## src/rtl/trdb_stage_regs_if.sv

```systemverilog
// Retirement port of the trace staging pipe: core-side handshake and
// instruction payload plus downstream stall/flush controls.
interface trdb_stage_regs_if #(
  parameter int XLEN = 32
);
  logic            inst_valid_i;
  logic            ready_o;
  logic            stall_i;
  logic            flush_i;
  logic [XLEN-1:0] iaddr_i;
  logic [XLEN-1:0] inst_data_i;
  logic            compressed_i;
  logic            exception_i;

  modport master (
    output inst_valid_i,
    output stall_i,
    output flush_i,
    output iaddr_i,
    output inst_data_i,
    output compressed_i,
    output exception_i,
    input  ready_o
  );

  modport slave (
    input  inst_valid_i,
    input  stall_i,
    input  flush_i,
    input  iaddr_i,
    input  inst_data_i,
    input  compressed_i,
    input  exception_i,
    output ready_o
  );
endinterface

```

## src/rtl/trdb_stage_regs.sv

```systemverilog
// Trace encoder staging pipe: last/this/next-cycle views of the retired
// instruction stream, advancing only on an accepted retirement.
module trdb_stage_regs #(
  parameter int XLEN = 32
) (
  input  logic            clk_i,
  input  logic            rst_i,
  trdb_stage_regs_if.slave bus,
  output logic            lc_ready_o,
  output logic            tc_ready_o,
  output logic            nc_ready_o,
  output logic [XLEN-1:0] lc_iaddr_o,
  output logic [XLEN-1:0] tc_iaddr_o,
  output logic [XLEN-1:0] nc_iaddr_o,
  output logic [XLEN-1:0] nc_inst_data_o,
  output logic            tc_compressed_o,
  output logic            nc_compressed_o,
  output logic            lc_exception_o,
  output logic            tc_exception_o,
  output logic            nc_exception_o,
  output logic            shifted_o,
  output logic [1:0]      fill_o
);

  logic accept;

  assign bus.ready_o = !bus.stall_i;
  assign accept      = bus.inst_valid_i && !bus.stall_i;

  // Fields with no downstream consumer (lc data/compressed, tc data)
  // are not stored; they could never be observed.
  always_ff @(posedge clk_i) begin
    if (rst_i) begin
      lc_ready_o      <= 1'b0;
      tc_ready_o      <= 1'b0;
      nc_ready_o      <= 1'b0;
      lc_iaddr_o      <= '0;
      tc_iaddr_o      <= '0;
      nc_iaddr_o      <= '0;
      nc_inst_data_o  <= '0;
      tc_compressed_o <= 1'b0;
      nc_compressed_o <= 1'b0;
      lc_exception_o  <= 1'b0;
      tc_exception_o  <= 1'b0;
      nc_exception_o  <= 1'b0;
      shifted_o       <= 1'b0;
      fill_o          <= 2'd0;
    end else if (bus.flush_i) begin
      lc_ready_o      <= 1'b0;
      tc_ready_o      <= 1'b0;
      lc_iaddr_o      <= '0;
      tc_iaddr_o      <= '0;
      tc_compressed_o <= 1'b0;
      lc_exception_o  <= 1'b0;
      tc_exception_o  <= 1'b0;
      if (accept) begin
        nc_ready_o      <= 1'b1;
        nc_iaddr_o      <= bus.iaddr_i;
        nc_inst_data_o  <= bus.inst_data_i;
        nc_compressed_o <= bus.compressed_i;
        nc_exception_o  <= bus.exception_i;
        shifted_o       <= 1'b1;
        fill_o          <= 2'd1;
      end else begin
        nc_ready_o      <= 1'b0;
        nc_iaddr_o      <= '0;
        nc_inst_data_o  <= '0;
        nc_compressed_o <= 1'b0;
        nc_exception_o  <= 1'b0;
        shifted_o       <= 1'b0;
        fill_o          <= 2'd0;
      end
    end else if (accept) begin
      lc_ready_o      <= tc_ready_o;
      lc_iaddr_o      <= tc_iaddr_o;
      lc_exception_o  <= tc_exception_o;
      tc_ready_o      <= nc_ready_o;
      tc_iaddr_o      <= nc_iaddr_o;
      tc_compressed_o <= nc_compressed_o;
      tc_exception_o  <= nc_exception_o;
      nc_ready_o      <= 1'b1;
      nc_iaddr_o      <= bus.iaddr_i;
      nc_inst_data_o  <= bus.inst_data_i;
      nc_compressed_o <= bus.compressed_i;
      nc_exception_o  <= bus.exception_i;
      shifted_o       <= 1'b1;
      fill_o          <= (fill_o == 2'd3) ? 2'd3 : fill_o + 2'd1;
    end else begin
      shifted_o <= 1'b0;
    end
  end

endmodule

```

## src/flat_wrapper.sv

```systemverilog
// flat-port wrapper written by rule: the top's interface ports become plain ports
module trdb_stage_regs_flat 
#(
  parameter int XLEN = 32
)
  (clk_i, rst_i, lc_ready_o, tc_ready_o, nc_ready_o, lc_iaddr_o, tc_iaddr_o, nc_iaddr_o, nc_inst_data_o, tc_compressed_o, nc_compressed_o, lc_exception_o, tc_exception_o, nc_exception_o, shifted_o, fill_o, bus_inst_valid_i, bus_stall_i, bus_flush_i, bus_iaddr_i, bus_inst_data_i, bus_compressed_i, bus_exception_i, bus_ready_o);
  trdb_stage_regs_if #(.XLEN(XLEN)) bus_i ();
  input  logic clk_i;
  input  logic rst_i;
  output logic lc_ready_o;
  output logic tc_ready_o;
  output logic nc_ready_o;
  output logic [XLEN-1:0] lc_iaddr_o;
  output logic [XLEN-1:0] tc_iaddr_o;
  output logic [XLEN-1:0] nc_iaddr_o;
  output logic [XLEN-1:0] nc_inst_data_o;
  output logic tc_compressed_o;
  output logic nc_compressed_o;
  output logic lc_exception_o;
  output logic tc_exception_o;
  output logic nc_exception_o;
  output logic shifted_o;
  output logic [1:0] fill_o;
  input wire logic [$bits(bus_i.inst_valid_i)-1:0] bus_inst_valid_i;
  input wire logic [$bits(bus_i.stall_i)-1:0] bus_stall_i;
  input wire logic [$bits(bus_i.flush_i)-1:0] bus_flush_i;
  input wire logic [$bits(bus_i.iaddr_i)-1:0] bus_iaddr_i;
  input wire logic [$bits(bus_i.inst_data_i)-1:0] bus_inst_data_i;
  input wire logic [$bits(bus_i.compressed_i)-1:0] bus_compressed_i;
  input wire logic [$bits(bus_i.exception_i)-1:0] bus_exception_i;
  output wire logic [$bits(bus_i.ready_o)-1:0] bus_ready_o;
  assign bus_i.inst_valid_i = bus_inst_valid_i;
  assign bus_i.stall_i = bus_stall_i;
  assign bus_i.flush_i = bus_flush_i;
  assign bus_i.iaddr_i = bus_iaddr_i;
  assign bus_i.inst_data_i = bus_inst_data_i;
  assign bus_i.compressed_i = bus_compressed_i;
  assign bus_i.exception_i = bus_exception_i;
  assign bus_ready_o = bus_i.ready_o;
  trdb_stage_regs #(.XLEN(XLEN)) u_core (.clk_i(clk_i), .rst_i(rst_i), .bus(bus_i), .lc_ready_o(lc_ready_o), .tc_ready_o(tc_ready_o), .nc_ready_o(nc_ready_o), .lc_iaddr_o(lc_iaddr_o), .tc_iaddr_o(tc_iaddr_o), .nc_iaddr_o(nc_iaddr_o), .nc_inst_data_o(nc_inst_data_o), .tc_compressed_o(tc_compressed_o), .nc_compressed_o(nc_compressed_o), .lc_exception_o(lc_exception_o), .tc_exception_o(tc_exception_o), .nc_exception_o(nc_exception_o), .shifted_o(shifted_o), .fill_o(fill_o));
endmodule
```

## config.mk

```make
export PLATFORM = asap7
export DESIGN_NAME = trdb_stage_regs_flat
export DESIGN_NICKNAME = d
export VERILOG_FILES = /design/src/rtl/trdb_stage_regs_if.sv /design/src/rtl/trdb_stage_regs.sv /design/src/flat_wrapper.sv
export SDC_FILE = /design/constraint.sdc
export NUM_CORES = 1
export LEC_CHECK = 0
export ABC_AREA = 1
export BUFFER_PORTS_ARGS = -buffer_cell BUFx2_ASAP7_75t_R
export CORE_MARGIN = 2.5
export CORE_UTILIZATION = 49
export CORNER = BC
export DETAILED_ROUTE_END_ITERATION = 8
export PLACE_DENSITY_LB_ADDON = 0.15
export SETUP_SLACK_MARGIN = 2.0
export SYNTH_ARGS = -nofsm -noshare
export SYNTH_HDL_FRONTEND = slang
export SYNTH_SLANG_ARGS = --single-unit
```

## constraint.sdc

```tcl
# times in ps, capacitances in fF
create_clock -name clk_i -period 229 [get_ports clk_i]
set_input_delay 34.35 -clock clk_i [delete_from_list [all_inputs] [get_ports clk_i]]
set_output_delay 34.35 -clock clk_i [all_outputs]
set_load 0.5 [all_outputs]
```

==> results.py <==
metrics = {
    "layout": {
        "nets": 1159,
        "area_delta_synth_final_pct": 32.1,
        "drive_above_1_share_pct": 37.1,
        "stdcell_count": 1205,
        "num-fill-cells": 1035,
        "diodes": 0,
    },
    "global_route": {
        "grt.total_usage_pct": 7.58,
        "grt-ovfl-total": 0,
        "grt_pass1_wl_mm": 3.57,
        "grt_max_degree": 41,
        "grt_pass1_vias": 6714,
    },
    "clock_network": {
        "cts.path.max_buffers": 2,
        "clk_pin_slew_worst_paths_ps": 12,
        "clk-insertion-delay-late_ps": 61,
        "htreeDepth": 4,
        "cts_buffers": 17,
        "cts.repair.resized": 0,
        "cts.sinks": 139,
        "cts_tree": "built",
        "cts_hold_repair.buffers": 129,
        "cts-root-buf": "BUFx4",
        "postCtsSetupBuffers": 0,
    },
    "synthesis": {
        "synth_compound_area_share_pct": 8.36,
        "synthAdderAreaFrac_pct": 0,
        "synth_simple_gate_area_share_pct": 39.7,
        "synth.ff_latch_count": 139,
        "syn_area_um2": 100,
        "ys_warn_count": 1,
        "synth_comb_area_leader": "simple AND/OR/NAND/NOR gates",
        "seq_area_frac_synth_pct": 40.4,
        "synthXorXnorAreaFrac_pct": 0,
        "ys_types": 13,
        "synthCells": 751,
        "syn-num-nets": 822,
        "syn_avg_cell_area_um2": 0.134,
    },
    "routing": {
        "drc_errors": 0,
        "vias": 7125,
        "wirelength_mm": 2.34,
        "viasPerCell": 5.91,
        "drtIter0Drc": 155,
        "drtAntennaViolNets": 0,
        "wl_per_cell_um": 1.94,
        "drt_pass1_iterations": 4,
    },
    "sta": {
        "rsz0062_at_grt": "false",
        "fmax_mhz": 5900,
        "slew_violations": 0,
        "setup_viol": 0,
        "fin_worst_skew_ps": 3.51,
        "fin_crit_sh_pct": 74.0,
        "timing.final.hold_violations": 0,
        "worst_pin_slew_ps": 103,
        "worst_slew_margin_rel_pct": 67.9,
        "period_minus_slack_ps": 169,
        "worst_slack_ps": 59.5,
        "tns_ps": 0,
    },
    "hold_path": {
        "min_path_type": "in2reg",
    },
    "worst_setup_path": {
        "start_kind": "flip-flop",
        "endpoint_kind": "output port",
        "cp_slowest_cell": "DFFHQNx1",
        "path_class": "reg2out",
        "required_ps": 195,
        "crit_path_cell_trace": "INVx1 > BUFx2",
        "crit_end": "fill_o[0]",
        "regToRegEndpoint": "u_core.fill_o[0]",
        "critPathMaxFanout": 2,
        "critPathArrivalTime_ps": 135,
        "rr_startpoint": "u_core.fill_o[0]",
        "cp-startpoint": "u_core.fill_o[0]",
        "reg2reg_slack_ps": 117,
        "cp_slowest_stage_delay_ps": 42,
        "rr_worst_depth": 5,
    },
    "pwr": {
        "leakage_uw": 0.0829,
        "powerDensity_nw_per_um2": 17200,
        "peakVddDrop_mv": 8.04,
    },
    "placed_design": {
        "dp_hpwl_mm": 1.70,
        "dp_cells": 1042,
        "io_buffers": 210,
        "place_ws_ps": 51.2,
        "gp_congestion": 0.544,
    },
    "run": {
        "cap_violations": 0,
    },
    "run_status": {
        "status": "complete, no violations",
    },
    "die": {
        "rows": 52,
        "core-area_um2": 200,
        "die_area_um2": 373,
        "die_height_um": 19.3,
        "io_pins": 211,
        "initial_core_util_pct": 50.2,
        "die_x_um": 19.3,
    },
}
[routing by layer]
metal	wire [um]	share of wire, %	up-vias	GRT usage, %
M1	-	-	2948	-
M2	834	36	3686	15.0
M3	1060	45	356	14.2
M4	292	13	135	5.06
M5	152	6.5	0	3.06
M6	0	0	0	0
M7	0	0	-	0
[area by class of cell]
class | instances | area, um2 | share of cell area, %
Multi-Input combinational cell | 417 | 48.4 | 36.5
Sequential cell | 139 | 40.5 | 30.6
Timing Repair Buffer | 369 | 27.9 | 21.0
Inverter | 144 | 6.37 | 4.80
Clock buffer | 24 | 5.18 | 3.90
Tap cell | 104 | 3.03 | 2.29
Clock inverter | 8 | 1.18 | 0.890
[cells in the final DEF (no fill, tap or decap)]
master        count
NOR2x2            2
NAND3x1         133
BUFx3            18
OAI21x1           2
BUFx24            3
INVx2             1
INVx1           141
DFFHQNx1        139
NAND2x1         205
BUFx4f            1
BUFx12            1
AOI21x1          70
INVx6             1
CKINVDCx5p33      2
BUFx6f           10
INVx5             2
BUFx2           343
BUFx10           16
BUFx4             1
OR2x2             1
INVx3             5
NOR2x1            3
NAND2x2           1
[sequential cells by signal (all words and copies together) (netlist names), 2 cells and up]
signal                 cells
u_core.nc_iaddr_o         32
u_core.lc_iaddr_o         32
u_core.fill_o              2
u_core.tc_iaddr_o         32
u_core.nc_inst_data_o     32
[critical path: cells and delay by family, from the launching register on]
family   cells  cell delay [ps]
flops        1               42
buf+inv      2               32
[cell families (layout without fill, tap and decap cells)]
kind of cell | Yosys count | after routing
compound gates | 72 | 72
flops | 139 | 139
buf+inv | 195 | 545
simple gates | 345 | 345
[metrics by stage]
step	hold WS [ps]	instance area, um2	util (%)	power (uW)
final	3.11	133	66.3	2280
after global routing	0.136	133	66.3	2340
after CTS	0.0611	132	66.2	2300
after detailed placement	35.5	117	58.3	1200
after global placement	35.1	117	58.3	1200
after floorplan	34.1	100	-	1130
[Yosys cell counts (all sizes together)]
| cell type | count | area (um2) |
|---|---|---|
| DFFHQN | 139 | 40.5 |
| BUF | 51 | 5.26 |
| OR2 | 1 | 0.0875 |
| NAND3 | 133 | 21.3 |
| NAND2 | 206 | 18.0 |
| NOR2 | 5 | 0.437 |
| AOI21 | 70 | 8.16 |
| INV | 144 | 6.33 |
| OAI21 | 2 | 0.233 |
[worst min-delay path by stage]
stage	from	to	slack [ps]	depth (start not counted)
2_1_floorplan	u_core.nc_ready_o	u_core.nc_ready_o	34	1
5_1_grt	bus_inst_data_i[12]	u_core.nc_inst_data_o[12]	0.1	4
3_3_place_gp	u_core.nc_ready_o	u_core.nc_ready_o	35	1
6_report	bus_iaddr_i[12]	u_core.nc_iaddr_o[12]	3	4
4_1_cts	bus_inst_data_i[12]	u_core.nc_inst_data_o[12]	0.06	4
3_5_place_dp	u_core.nc_ready_o	u_core.nc_ready_o	36	1
[power breakdown]
group | internal, uW | switching (uW) | leakage (uW)
registers | 940 | 5.57 | 0.0228
logic | 110 | 164 | 0.0545
clock network | 661 | 405 | 0.00557
total | 1710 | 574 | 0.0829
Power figures use the tool's default switching activity.
